### src/rtl/fp_pkg.sv
// -----------------------------------------------------------------------------
// fp_pkg
//   Shared definitions for the sequential floating-point units working on the
//   {sign, exp[EXP-1:0], mant[MANT-1:0]} format.
//
//   Contents:
//     EXP_DEF / MANT_DEF / BIAS_DEF  default format parameters (binary32)
//     MAXW                           widest operand word the helpers accept
//     state_t                        divider control states
//     fp_sign / fp_exp / fp_mant     field extraction from a zero-extended word
//     fp_is_zero                     zero test (exponent field == 0)
//
//   The helpers take the format widths as arguments so that one package serves
//   every parameterisation; callers zero-extend the operand to MAXW bits and
//   size-cast the result back to the field width.
// -----------------------------------------------------------------------------
package fp_pkg;

  localparam int EXP_DEF  = 8;
  localparam int MANT_DEF = 23;
  localparam int BIAS_DEF = 127;
  localparam int MAXW     = 64;

  typedef enum logic [2:0] {
    IDLE,
    NORM,
    DIV,
    ROUND,
    SPECIAL
  } state_t;

  function automatic logic fp_sign(input logic [MAXW-1:0] w,
                                   input int exp_w, input int mant_w);
    return |((w >> (exp_w + mant_w)) & MAXW'(1));
  endfunction

  function automatic logic [MAXW-1:0] fp_exp(input logic [MAXW-1:0] w,
                                             input int exp_w, input int mant_w);
    return (w >> mant_w) & ((MAXW'(1) << exp_w) - MAXW'(1));
  endfunction

  function automatic logic [MAXW-1:0] fp_mant(input logic [MAXW-1:0] w,
                                              input int exp_w, input int mant_w);
    // exp_w is accepted only for a uniform call signature
    return (w & ((MAXW'(1) << mant_w) - MAXW'(1))) | (MAXW'(exp_w) & MAXW'(0));
  endfunction

  // Denormals are flushed: the mantissa is ignored when the exponent is zero.
  function automatic logic fp_is_zero(input logic [MAXW-1:0] w,
                                      input int exp_w, input int mant_w);
    return fp_exp(w, exp_w, mant_w) == '0;
  endfunction

endpackage

### src/rtl/fp_round_rne.sv
// -----------------------------------------------------------------------------
// fp_round_rne
//   Combinational round-to-nearest-even on a normalised fraction.
//
//   Ports:
//     frac_i   [MANT-1:0]  fraction before rounding (hidden bit excluded)
//     guard_i              first bit below the fraction lsb
//     sticky_i             OR of every bit below the guard bit
//     exp_i    [EXP-1:0]   biased exponent before rounding
//     frac_o   [MANT-1:0]  rounded fraction
//     exp_o    [EXP-1:0]   exponent, incremented (mod 2^EXP) on fraction carry
// -----------------------------------------------------------------------------
module fp_round_rne
  import fp_pkg::*;
#(
  parameter int EXP  = EXP_DEF,
  parameter int MANT = MANT_DEF
) (
  input  logic [MANT-1:0] frac_i,
  input  logic            guard_i,
  input  logic            sticky_i,
  input  logic [EXP-1:0]  exp_i,
  output logic [MANT-1:0] frac_o,
  output logic [EXP-1:0]  exp_o
);

  // Ties (guard set, nothing below) round toward the even fraction.
  function automatic logic rne_up(input logic lsb, input logic guard,
                                  input logic sticky);
    return guard & (sticky | lsb);
  endfunction

  logic [MANT:0] sum;

  always_comb begin
    sum    = {1'b0, frac_i} + {{MANT{1'b0}}, rne_up(frac_i[0], guard_i, sticky_i)};
    frac_o = sum[MANT-1:0];
    // A carry out of an all-ones fraction leaves 1.0 x 2^(e+1): fraction wraps to 0.
    exp_o  = exp_i + {{(EXP-1){1'b0}}, sum[MANT]};
  end

endmodule

### src/rtl/fdiv_seq.sv
// -----------------------------------------------------------------------------
// fdiv_seq
//   Sequential floating-point divider c = a / b using restoring mantissa
//   division, one quotient bit per clock, with round-to-nearest-even.
//   No denormal, NaN or infinity inputs; exponent arithmetic wraps mod 2^EXP.
//
//   Ports:
//     clk_i    clock, rising edge
//     rst_ni   asynchronous active-low reset
//     start_i  request, sampled only while idle
//     a_i      dividend {sign, exp, mant}
//     b_i      divisor  {sign, exp, mant}
//     busy_o   operation in progress
//     done_o   one-cycle pulse, c_o/dbz_o valid from this cycle on
//     c_o      quotient, held until the next done_o
//     dbz_o    divide-by-zero flag for the result on c_o
//
//   Timing (edge 0 = capture): a zero operand finishes on edge 1; otherwise
//   NORM on edge 1, MANT+2 DIV iterations on edges 2..MANT+3, ROUND on edge
//   MANT+4.
// -----------------------------------------------------------------------------
module fdiv_seq
  import fp_pkg::*;
#(
  parameter int EXP  = EXP_DEF,
  parameter int MANT = MANT_DEF,
  parameter int BIAS = BIAS_DEF
) (
  input  logic              clk_i,
  input  logic              rst_ni,
  input  logic              start_i,
  input  logic [EXP+MANT:0] a_i,
  input  logic [EXP+MANT:0] b_i,
  output logic              busy_o,
  output logic              done_o,
  output logic [EXP+MANT:0] c_o,
  output logic              dbz_o
);

  localparam int W  = 1 + EXP + MANT;
  localparam int RW = MANT + 3;            // remainder holds up to 2*mb - 1
  localparam int CW = $clog2(MANT + 3);

  localparam logic [EXP-1:0] BIAS_E  = EXP'(BIAS);
  localparam logic [CW-1:0]  LAST_IT = CW'(MANT + 1);

  // Control and output registers
  state_t         state_q;
  logic [CW-1:0]  cnt_q;
  logic           busy_q;
  logic           done_q;
  logic           dbz_q;
  logic [W-1:0]   c_q;

  // Datapath registers
  logic [W-1:0]   a_q;
  logic [W-1:0]   b_q;
  logic [MANT:0]  mb_q;
  logic [RW-1:0]  r_q;
  logic [MANT:0]  quo_q;                   // fraction + guard; hidden bit shifts out
  logic [EXP-1:0] e_q;

  // Operand decode
  logic          sign_c;
  logic          zero_b;
  logic          zero_in;
  logic [MANT:0] ma_d;
  logic [MANT:0] mb_d;
  logic          adj_d;
  logic [EXP-1:0] e_d;
  logic [RW-1:0] r_d;

  always_comb begin
    sign_c  = fp_sign(MAXW'(a_q), EXP, MANT) ^ fp_sign(MAXW'(b_q), EXP, MANT);
    zero_b  = fp_is_zero(MAXW'(b_q), EXP, MANT);
    zero_in = fp_is_zero(MAXW'(a_i), EXP, MANT) | fp_is_zero(MAXW'(b_i), EXP, MANT);

    ma_d  = {1'b1, MANT'(fp_mant(MAXW'(a_q), EXP, MANT))};
    mb_d  = {1'b1, MANT'(fp_mant(MAXW'(b_q), EXP, MANT))};
    // Pre-shifting a smaller dividend keeps the first quotient bit at 1.
    adj_d = ma_d < mb_d;
    e_d   = EXP'(fp_exp(MAXW'(a_q), EXP, MANT)) - EXP'(fp_exp(MAXW'(b_q), EXP, MANT))
            + BIAS_E - EXP'(adj_d);
    r_d   = adj_d ? {1'b0, ma_d, 1'b0} : {2'b00, ma_d};
  end

  // One restoring-division step
  logic [RW-1:0] mb_ext;
  logic          q_bit;
  logic [RW-1:0] r_step;

  always_comb begin
    mb_ext = {2'b00, mb_q};
    q_bit  = r_q >= mb_ext;
    r_step = (q_bit ? r_q - mb_ext : r_q) << 1;
  end

  // Rounding of the finished quotient
  logic [MANT-1:0] frac_rnd;
  logic [EXP-1:0]  e_rnd;

  fp_round_rne #(
    .EXP  (EXP),
    .MANT (MANT)
  ) u_round (
    .frac_i   (quo_q[MANT:1]),
    .guard_i  (quo_q[0]),
    .sticky_i (|r_q),
    .exp_i    (e_q),
    .frac_o   (frac_rnd),
    .exp_o    (e_rnd)
  );

  // Control FSM with registered outputs
  always_ff @(posedge clk_i or negedge rst_ni) begin
    if (!rst_ni) begin
      state_q <= IDLE;
      cnt_q   <= '0;
      busy_q  <= 1'b0;
      done_q  <= 1'b0;
      dbz_q   <= 1'b0;
      c_q     <= '0;
    end else begin
      done_q <= 1'b0;
      case (state_q)
        IDLE: begin
          if (start_i) begin
            busy_q  <= 1'b1;
            state_q <= zero_in ? SPECIAL : NORM;
          end
        end
        SPECIAL: begin
          // A zero divisor wins over a zero dividend.
          c_q     <= zero_b ? {sign_c, {EXP{1'b1}}, {MANT{1'b0}}} : '0;
          dbz_q   <= zero_b;
          done_q  <= 1'b1;
          busy_q  <= 1'b0;
          state_q <= IDLE;
        end
        NORM: begin
          cnt_q   <= '0;
          state_q <= DIV;
        end
        DIV: begin
          cnt_q <= cnt_q + 1'b1;
          if (cnt_q == LAST_IT) state_q <= ROUND;
        end
        ROUND: begin
          c_q     <= {sign_c, e_rnd, frac_rnd};
          dbz_q   <= 1'b0;
          done_q  <= 1'b1;
          busy_q  <= 1'b0;
          state_q <= IDLE;
        end
        default: state_q <= IDLE;
      endcase
    end
  end

  // Datapath: operands, remainder, quotient and exponent (no reset needed)
  always_ff @(posedge clk_i) begin
    case (state_q)
      IDLE: begin
        if (start_i) begin
          a_q <= a_i;
          b_q <= b_i;
        end
      end
      NORM: begin
        mb_q <= mb_d;
        r_q  <= r_d;
        e_q  <= e_d;
      end
      DIV: begin
        r_q   <= r_step;
        quo_q <= {quo_q[MANT-1:0], q_bit};
      end
      default: ;
    endcase
  end

  assign busy_o = busy_q;
  assign done_o = done_q;
  assign c_o    = c_q;
  assign dbz_o  = dbz_q;

endmodule

### config.mk
export PLATFORM = ihp-sg13g2
export DESIGN_NAME = fdiv_seq
export DESIGN_NICKNAME = d
export VERILOG_FILES = /design/src/rtl/fp_pkg.sv /design/src/rtl/fp_round_rne.sv /design/src/rtl/fdiv_seq.sv
export SDC_FILE = /design/constraint.sdc
export NUM_CORES = 1
export LEC_CHECK = 0
export BUFFER_PORTS_ARGS = -buffer_cell sg13g2_buf_2
export CAP_MARGIN = 10
export CORE_UTILIZATION = 50
export DETAILED_ROUTE_END_ITERATION = 10
export GPL_TIMING_DRIVEN = 1
export PLACE_DENSITY = 0.73
export SYNTH_ARGS = -nofsm -noshare
export SYNTH_HDL_FRONTEND = slang
export SYNTH_SLANG_ARGS = --single-unit
### constraint.sdc
create_clock -name clk_i -period 6.3 [get_ports clk_i]
set_clock_uncertainty 0.1 [all_clocks]
set_input_delay 1.26 -clock clk_i [delete_from_list [all_inputs] [get_ports clk_i]]
set_output_delay 1.26 -clock clk_i [all_outputs]
set_load 0.005 [all_outputs]
Word-level counts from Yosys, hierarchy flattened
Index checks and enable logic that the tools add are counted.
{ "word_totals": {"reg_bits": 188, "input_bits": 67, "out_inout_bits": 35, "word_cells": 58} }
{ "op_classes": {"n_addsub": 7, "magnitude_cmp": 2, "eq_ne": 7, "muxes": 14, "bitwise": 4, "n_reduce_logical": 12} }
{ "op_table": {"columns": ["cell", "n"], "rows": [
  ["logical NOT 64 bit", 3],
  ["one-hot mux 32 bit (2 select lines)", 1],
  ["one-hot mux 26 bit (2 select lines)", 1],
  ["2-to-1 mux 25 bit", 2],
  ["2-to-1 mux 32 bit", 1],
  ["greater-or-equal comparator 26 x 24 -> 1 bit", 1],
  ["OR reduction 26 bit", 1],
  ["subtractor 25 x 24 -> 25 bit", 1],
  ["adder 23 x 1 -> 24 bit", 1],
  ["less-than comparator 24 bit", 1],
  ["one-hot mux 5 bit (2 select lines)", 1],
  ["2-to-1 mux 3 bit", 3],
  ["one-hot mux 3 bit (3 select lines)", 1],
  ["adder 8 x 1 -> 8 bit", 1],
  ["adder 8 x 7 -> 8 bit (second input constant)", 1],
  ["subtractor 8 x 1 -> 8 bit", 1],
  ["subtractor 8 bit", 1],
  ["== test 3 x 2 -> 1 bit (second input constant)", 2],
  ["AND reduction 2 bit", 3],
  ["nonzero test 2 bit", 3],
  ["adder 5 x 1 -> 5 bit (second input constant)", 1],
  ["== test 5 bit (second input constant)", 1],
  ["inequality test 2 bit (second input constant)", 2],
  ["one-hot mux 1 bit (2 select lines)", 2],
  ["other kinds (8)", 10]
]} }

Depth between registers and ports, before layout
Gate-level depths: netlist of run 1.
{ "logic_depth": {"depth_word": 6, "depth_mapped": 17, "ltp_nobuf": 12} }

Hierarchy
From an unflattened synthesis of run 1, not the netlist that was laid out.
{ "unflattened": {"cells_unflattened": 1215, "area_unflattened_um2": 20309.1} }
{ "modules_own_cells": {"columns": ["module", "instances", "cells_each", "area_each_um2", "seq_area_each_um2"], "rows": [
  ["fdiv_seq", 1, 1117, 19206.0, 9209.9],
  ["fp_round_rne", 1, 98, 1103.2, 0.0]
]} }

Least setup slack after synthesis of run 1
OpenSTA, ideal clock, no wires.
{ "synth_path": {"path_kind": "in2reg", "start": "input port start_i", "end": "register b_q[28]", "setup_time_ns": 0.122, "arrival_time_ns": 1.985, "required_time_ns": 6.078, "slack_ns": 4.093, "cell_stages": 5, "n_path_buf": 2, "path_cell_list": "nor2b_1 > nand2_1 > buf_1 > buf_1 > mux2_1"} }
{ "synth_between": {"elab_chain_len": 1} }
{ "synth_rtl": {"columns": ["item", "line", "text"], "rows": [
  ["start: declaration", "fdiv_seq.sv:31", "input logic start_i,"],
  ["AND reduction 2 bit (no source line)", null, null],
  ["end signal: assignment", "fdiv_seq.sv:166", "b_q <= b_i;"],
  ["end: declaration", "fdiv_seq.sv:57", "logic [W-1:0] b_q;"]
]} }
No other way between the ends.
A chain may end at the register's enable or synchronous reset.

Worst setup path after layout of run 1
{ "layout_path": {"start": "register mb_q[0]", "end": "register r_q[14]"} }
{ "layout_between": {"elab_chain_len": 3, "word_cells_on_any_way": 4, "classes_between": "1 x add/sub; 1 x order compare; 2 x mux"} }
{ "layout_rtl": {"columns": ["item", "line", "text"], "rows": [
  ["start: declaration", "fdiv_seq.sv:58", "logic [MANT:0] mb_q;"],
  ["start signal: assignment", "fdiv_seq.sv:170", "mb_q <= mb_d;"],
  ["subtractor 25 x 24 -> 25 bit or greater-or-equal comparator 26 x 24 -> 1 bit (tied branches)", "fdiv_seq.sv:95, fdiv_seq.sv:94", null],
  ["2-to-1 mux 25 bit *", "fdiv_seq.sv:95", "r_step = (q_bit ? r_q - mb_ext : r_q) << 1;"],
  ["one-hot mux 26 bit (2 select lines) *", "fdiv_seq.sv:162", "case (state_q)"],
  ["end signal: assignment", "fdiv_seq.sv:171", "r_q <= r_d;"],
  ["end signal: assignment", "fdiv_seq.sv:175", "r_q <= r_step;"],
  ["end: declaration", "fdiv_seq.sv:59", "logic [RW-1:0] r_q;"]
]} }
Mark *: on every way between the ends. The rest lies on a longest branch, timed or not.

==> results.md, run 1 <==
- Vias in the first global route: 8653
- Worst path top cell family by delay: compound AO/OA/AOI/OAI gates
- Buf/Inv on CP: 0
- Total GRT Usage: 8.30%
- Drt first pass iters: 4
- Top FF cell, synth: dfrbpq_1
- Worst hold path class: flip-flop to flip-flop
- Largest net degree at the start of global routing: 17
- Synth warn: 1
- First-pass GRT wire length: 54200 um
- Layout Nets: 1529
- Area of the multi-input gates: 9460 um2
- Tap Cells: 0
- Antenna Cells: 0
- Final Hold Viols: 0
- CP Capture Type: flip-flop
- DR vias/cell: 5.86
- Fin crit share: 52.0%
- Post CTS Setup Buffer Count: 0
- Final Critical Period: 3.27 ns
- Top cells by area, synth: dfrbpq_1 47%, mux2_1 11%, o21ai_1 6.5%
- Synth Cell Area: 19600 um2
- Placed Cells: 1411
- # DRC: 0
- FF/Latch Area: 9210 um2
- Layout cell share with drive strength beyond 1: 11.1%
- Post-route setup TNS: 0 ns
- Detailed-route via count: 8574
- Slew Limit Headroom: 62.3%
- Critical Path Fanout Max: 8
- Setup Viol. Count Final: 0
- Skew-Pair Late Insertion Delay: 0.37 ns
- Chip Width: 233 um
- Violated checks: fanout limit
- RR Startpoint: mb_q[0]
- Post-CTS resize count: 0
- Clk sink count: 188
- Worst-path clk slew: 0.03 ns
- Clock Tree Root: buf_8
- Reg2Reg Capture Point: r_q[14]
- Critical path class: flip-flop to flip-flop
- Gr ovfl total: 0
- Max-slew violations: 0
- Max stage delay cell, worst path: a221oi_1
- Worst Tran Pin Value: 0.946 ns
- CP endpoint: r_q[14]
- WL per Instance: 23.5 um
- Area grow syn2layout: 16.7%
- Initial antenna violation count: 0
- Register area share after synthesis: 46.9%
- Die ar.: 54400 um2
- Max clock buf depth: 3
- Non-Filler Instances: 1464
- Arr. time, crit path: 3.42 ns
- RSZ-0062 raised after global routing: false
- Port buffer count: 101
- ANT nets after route: 0
- Area leader, netlist: dfrbpq_1
- Synth Instances: 1187
- Placeable Area: 38900 um2
- FILL cells: 2047
- CTS tree: built
- Leak pwr: 1130 nW
- Crit-path cells: nor2b_2, o21ai_1, a21oi_2, nand3_1, a221oi_1, a221oi_1, o21ai_1, nand3_1, a221oi_1, nor4_2, xnor2_1, o21ai_1
- CP startpoint: mb_q[0]
- CP Launch Type: flip-flop
- Netlist cell types: 36
- CTS buffer count: 49
- Final GP Congestion: 0.528
- Avg Inst Size Synth: 16.5 um2
- Drt total wl: 34400 um
- Hold buffers post-CTS: 0
- Status: finished with violations
- # IOs: 102
- Initial DRC count: 353
- Peak VDD IR: 13.0 mV
- CP peak stage delay: 0.81 ns
- Max frequency: 306 MHz
- CTS HTree Levels: 5
- # rows: 52
- Die Ht: 233 um
- Cell Pwr Density: 269 nW/um2
- Hpwl dp: 26500 um
- Reg2reg path depth: 12
- Required @ worst endpoint: 6.44 ns
- Share of the synthesized area in the top cell type: 46.9%
- #FFs+latches synth: 188
- Max Cap Violations: 0
- Initial core utilization: 50.5%
- Crit path depth: 12
- Max-fanout violation count: 1
- R2r setup slk: 3.03 ns
==> per-stage QoR <==
step | instance area (um2) | utilization, % | setup WS (ns) | power, mW | hold slack, ns
finish | 22900 | 59.0 | 3.03 | 6.16 | 0.178
CTS | 22900 | 59.0 | 3.02 | 6.17 | 0.186
global route | 22900 | 59.0 | 2.74 | 6.52 | 0.202
detailed placement | 21400 | 55.0 | 3.10 | 5.01 | 0.177
global placement | 21400 | 55.0 | 3.19 | 4.96 | 0.173
floorplan | 20700 | - | 4.09 | 4.52 | 0.170
==> cell type report <==
cell class / count / area share (%)
multi-input combinational: 860 / 41.3
sequential: 188 / 40.2
clock buffer: 49 / 6.56
clock inverter: 4 / 0.0950
inverter: 57 / 1.36
tie: 145 / 4.59
timing repair buffer: 161 / 5.90
==> sequential cells by signal (all words and copies together), names as in the netlist <==
name	cells
mb_q	23
cnt_q	5
dbz_o	1
r_q	26
c_o	32
busy_o	1
quo_q	24
e_q	8
state_q	3
done_o	1
a_q	32
b_q	32
==> cell usage in the layout, fill, tap and decap left out, types with 3 or more instances in the layout <==
cell type / Yosys / final
nor2b_1: 38 / 38
nor3_2: 6 / 6
and2_1: 22 / 22
buf_16: 0 / 16
buf_8: 1 / 33
nand2b_1: 40 / 40
nand3_1: 34 / 34
mux2_1: 118 / 118
dfrbpq_1: 188 / 188
and4_1: 6 / 6
nand2_1: 145 / 145
a22oi_1: 11 / 11
a21o_1: 14 / 14
tiehi: 1 / 145
nand3b_1: 4 / 4
and3_1: 9 / 9
nor4_2: 3 / 3
buf_1: 64 / 60
nand4_1: 18 / 18
nor2_1: 42 / 42
a221oi_1: 17 / 17
or4_1: 3 / 3
buf_2: 14 / 101
inv_1: 56 / 60
xor2_1: 30 / 30
or2_1: 9 / 9
nor4_1: 23 / 23
o21ai_1: 140 / 140
a21oi_1: 46 / 46
nor3_1: 16 / 16
xnor2_1: 62 / 62
==> logic make-up (layout without fill, tap and decap cells) <==
logic type | after synthesis | in the layout | share of synthesized area, %
AO/OA/AOI/OAI | 229 | 229 | 11.4
XOR/XNOR | 92 | 92 | 6.80
AND/OR/NAND/NOR | 421 | 421 | 19.1
flip-flops | 188 | 188 | 46.9
buffers and inverters | 138 | 271 | 4.87
other | 1 | 145 | 0.0370
multiplexers | 118 | 118 | 10.9
==> cells in the mapped netlist (22+ instances only) <==
cell / count
dfrbpq_1: 188
nand2_1: 145
o21ai_1: 140
mux2_1: 118
buf_1: 64
xnor2_1: 62
inv_1: 56
a21oi_1: 46
nor2_1: 42
nand2b_1: 40
nor2b_1: 38
nand3_1: 34
xor2_1: 30
nor4_1: 23
and2_1: 22
==> worst min-delay path, cell delays in order (launching register included) <==
cell	delay, ns
dfrbpq_1	0.17
nand2_1	0.04
o21ai_1	0.04
==> power breakdown <==
group / switching (mW) / internal [mW] / total [mW]
Combinational: 1.17 / 1.12 / 2.28
Sequential: 0.379 / 2.36 / 2.74
Clock: 0.375 / 0.755 / 1.13
Total: 1.92 / 4.23 / 6.16
==> layer usage <==
layer	wire [um]	GRT usage, %	vias up
Metal5	18	0	-
Metal4	909	0.104	6
Metal3	16100	14.2	171
Metal1	-	-	4633
Metal2	17300	19.4	3764
==> worst min-delay path by stage <==
stage / startpoint / endpoint / depth (start not counted)
2_1_floorplan: c_o[14] / c_o[14] / 2
3_3_place_gp: c_o[2] / c_o[2] / 2
3_5_place_dp: c_o[1] / c_o[1] / 2
4_1_cts: c_o[1] / c_o[1] / 2
5_1_grt: c_o[0] / c_o[0] / 2
6_report: c_o[6] / c_o[6] / 2
(Power assumes the default switching activity.)
==> run 2: changes to the inputs <==
clock period = 3.1 ns   (was 6.3 ns; I/O delays follow)
==> results.md, run 2 (synthesized netlist as in run 1, its figures left out) <==
- Max clock buf depth: 3 (unchanged)
- Hold_sp: c_o[6]
- Leak pwr: 1130 nW (-0.51%)
- Vias in the first global route: 8880 (+2.6%)
- Drt first pass iters: 4 (unchanged)
- Worst Tran Pin Value: 0.406 ns (-0.540 ns)
- Crit-path cells: nor2b_2, o21ai_1, a21oi_2, nand3_1, a221oi_1, buf_2, a221oi_1, o21ai_1, nand3_1, a221oi_1, buf_1, nor4_2, xnor2_1, o21ai_1
- Layout Nets: 1536 (+0.46%)
- Arr. time, crit path: 2.92 ns (-0.50 ns)
- Fin crit share: 90.0% (+38 points)
- Hold buffers post-CTS: 0 (unchanged)
- Clock Tree Root: buf_8
- R2r setup slk: 0.31 ns (-2.72 ns)
- Metal3 wire len: 16500 um (+2.2%)
- Die ar.: 54400 um2 (unchanged)
- Clk sink count: 188 (unchanged)
- Max-fanout violation count: 1 (unchanged)
- Final Critical Period: 2.79 ns (-0.484 ns)
- Violated checks: fanout limit
- Initial core utilization: 50.5% (unchanged)
- ANT nets after route: 0 (unchanged)
- DR vias/cell: 5.88 (+0.38%)
- Initial antenna violation count: 0 (unchanged)
- CP Capture Type: flip-flop
- CP Launch Type: flip-flop
- Cell Pwr Density: 548 nW/um2 (+100%)
- Initial DRC count: 442 (+25%)
- Buf/Inv on CP: 2 (+2)
- Max-slew violations: 0 (unchanged)
- Total GRT Usage: 8.70% (+0.40 points)
- Required @ worst endpoint: 3.24 ns (-3.20 ns)
- CTS buffer count: 49 (unchanged)
- Detailed-route via count: 8648 (+0.86%)
- Status: finished with violations
- Pint: 8.62 mW (+100%)
- Antenna Cells: 0 (unchanged)
- Max Cap Violations: 0 (unchanged)
- Sw power: 3.99 mW (+110%)
- WHS Endpoint: c_o[6]
- Chip Width: 233 um (unchanged)
- Critical Path Fanout Max: 8 (unchanged)
- Comb pwr share: 37.6% (+0.5 points)
- Reg2Reg Capture Point: r_q[14]
- Reg2reg path depth: 14 (+2)
- Slew Limit Headroom: 83.8% (+22 points)
- Layout cell share with drive strength beyond 1: 11.4% (+0.29 points)
- Critical path class: flip-flop to flip-flop
- Skew-Pair Late Insertion Delay: 0.38 ns (about the same)
- Max stage delay cell, worst path: buf_1
- Setup Viol. Count Final: 0 (unchanged)
- Most frequent cells in the layout: 188 x dfrbpq_1, 145 x nand2_1, 145 x tiehi
- Final Hold Viols: 0 (unchanged)
- Post-route setup TNS: 0 ns (unchanged)
- WL Metal2: 17900 um (+3.2%)
- RSZ-0062 raised after global routing: false
- Worst path top cell family by delay: compound AO/OA/AOI/OAI gates
- Net Sw Frac: 31.6% (+0.36 points)
- Post-CTS resize count: 0 (unchanged)
- First-pass GRT wire length: 56800 um (+4.8%)
- # DRC: 0 (unchanged)
- CTS HTree Levels: 5 (unchanged)
- Max frequency: 359 MHz (+17%)
- Peak VDD IR: 10.4 mV (-20%)
- Seq pwr share: 44.2% (-0.3 points)
- Largest net degree at the start of global routing: 17 (unchanged)
- Crit path depth: 14 (+2)
- Hold Path Depth: 2 (unchanged)
- Tap Cells: 0 (unchanged)
- RR Startpoint: mb_q[0]
- # IOs: 102 (unchanged)
- Non-Filler Instances: 1471 (+0.48%)
- Metal4 routed WL: 1200 um (+32%)
- Hpwl dp: 27800 um (+4.8%)
- # rows: 52 (unchanged)
- Placed Cells: 1416 (+0.35%)
- Clock Power Share: 18.2% (-0.2 points)
- Final GP Congestion: 0.523 (-0.93%)
- CP peak stage delay: 0.30 ns (-0.51 ns)
- Die Ht: 233 um (unchanged)
- Worst hold path class: flip-flop to flip-flop
- CTS tree: built
- WL per Instance: 24.2 um (+3.1%)
- Most common cell after layout, fill and taps aside: dfrbpq_1
- Port buffer count: 101 (unchanged)
- Drt total wl: 35600 um (+3.6%)
- Placeable Area: 38900 um2 (unchanged)
- Area grow syn2layout: 17.1%
- Gr ovfl total: 0 (unchanged)
- Worst-path clk slew: 0.03 ns (about the same)
[run 2: power by group through the flow]
stage | Sequential [mW] | Combinational, mW | Clock [mW]
CTS | 5.59 | 4.71 | 2.32
global placement | 5.58 | 4.56 | 0
global route | 5.71 | 5.24 | 2.43
finish | 5.57 | 4.74 | 2.29
floorplan | 5.22 | 3.96 | 0
detailed placement | 5.61 | 4.67 | 0
[run 2: metrics by stage]
stage / worst slack, ns / hold WS [ns] / utilization [%] / power [mW] / area [um2]
final: 0.311 / 0.182 / 59.1 / 12.6 / 23000
after global routing: 0.146 / 0.203 / 59.1 / 13.4 / 23000
after CTS: 0.231 / 0.185 / 59.1 / 12.6 / 23000
after detailed placement: 0.247 / 0.177 / 55.2 / 10.3 / 21400
after global placement: 0.447 / 0.170 / 55.2 / 10.1 / 21400
after floorplan: 0.971 / 0.170 / - / 9.18 / 20700
[run 2: what timing repair did]
action | 4_1_cts | 5_1_grt
hold endpoints to repair | 0 | 0
setup buffers | 0 | 2
setup endpoints to repair | 0 | 4
[run 2: worst register-to-register path, delay by kind of cell, from the launching register on]
family | cells | stage delay [ns]
simple gates | 4 | 0.74
flops | 1 | 0.19
buf+inv | 2 | 0.45
xor+xnor | 1 | 0.11
compound gates | 7 | 1.05
[run 2: per-layer routing]
metal,part of all wire (%),GRT usage (%),vias up
Metal1,-,-,4634
Metal3,46,14.7,201
Metal4,3.4,0.249,4
Metal5,0.13,0,-
Metal2,50,20.4,3809
[run 2: cell type report]
class	count	area, um2
clock buffer	49	1500
clock inverter	4	21.8
fill	2039	15900
inverter	57	312
multi-input combinational	860	9460
sequential	188	9210
tie	145	1050
timing repair buffer	168	1420
[run 2: worst max path at each step]
stage | startpoint | slack (ns) | to
final | mb_q[0] | 0.31 | r_q[14]
after global routing | mb_q[0] | 0.15 | r_q[10]
after CTS | mb_q[0] | 0.23 | r_q[14]
after detailed placement | mb_q[0] | 0.25 | r_q[14]
after global placement | mb_q[0] | 0.45 | r_q[14]
after floorplan | mb_q[0] | 0.97 | r_q[14]
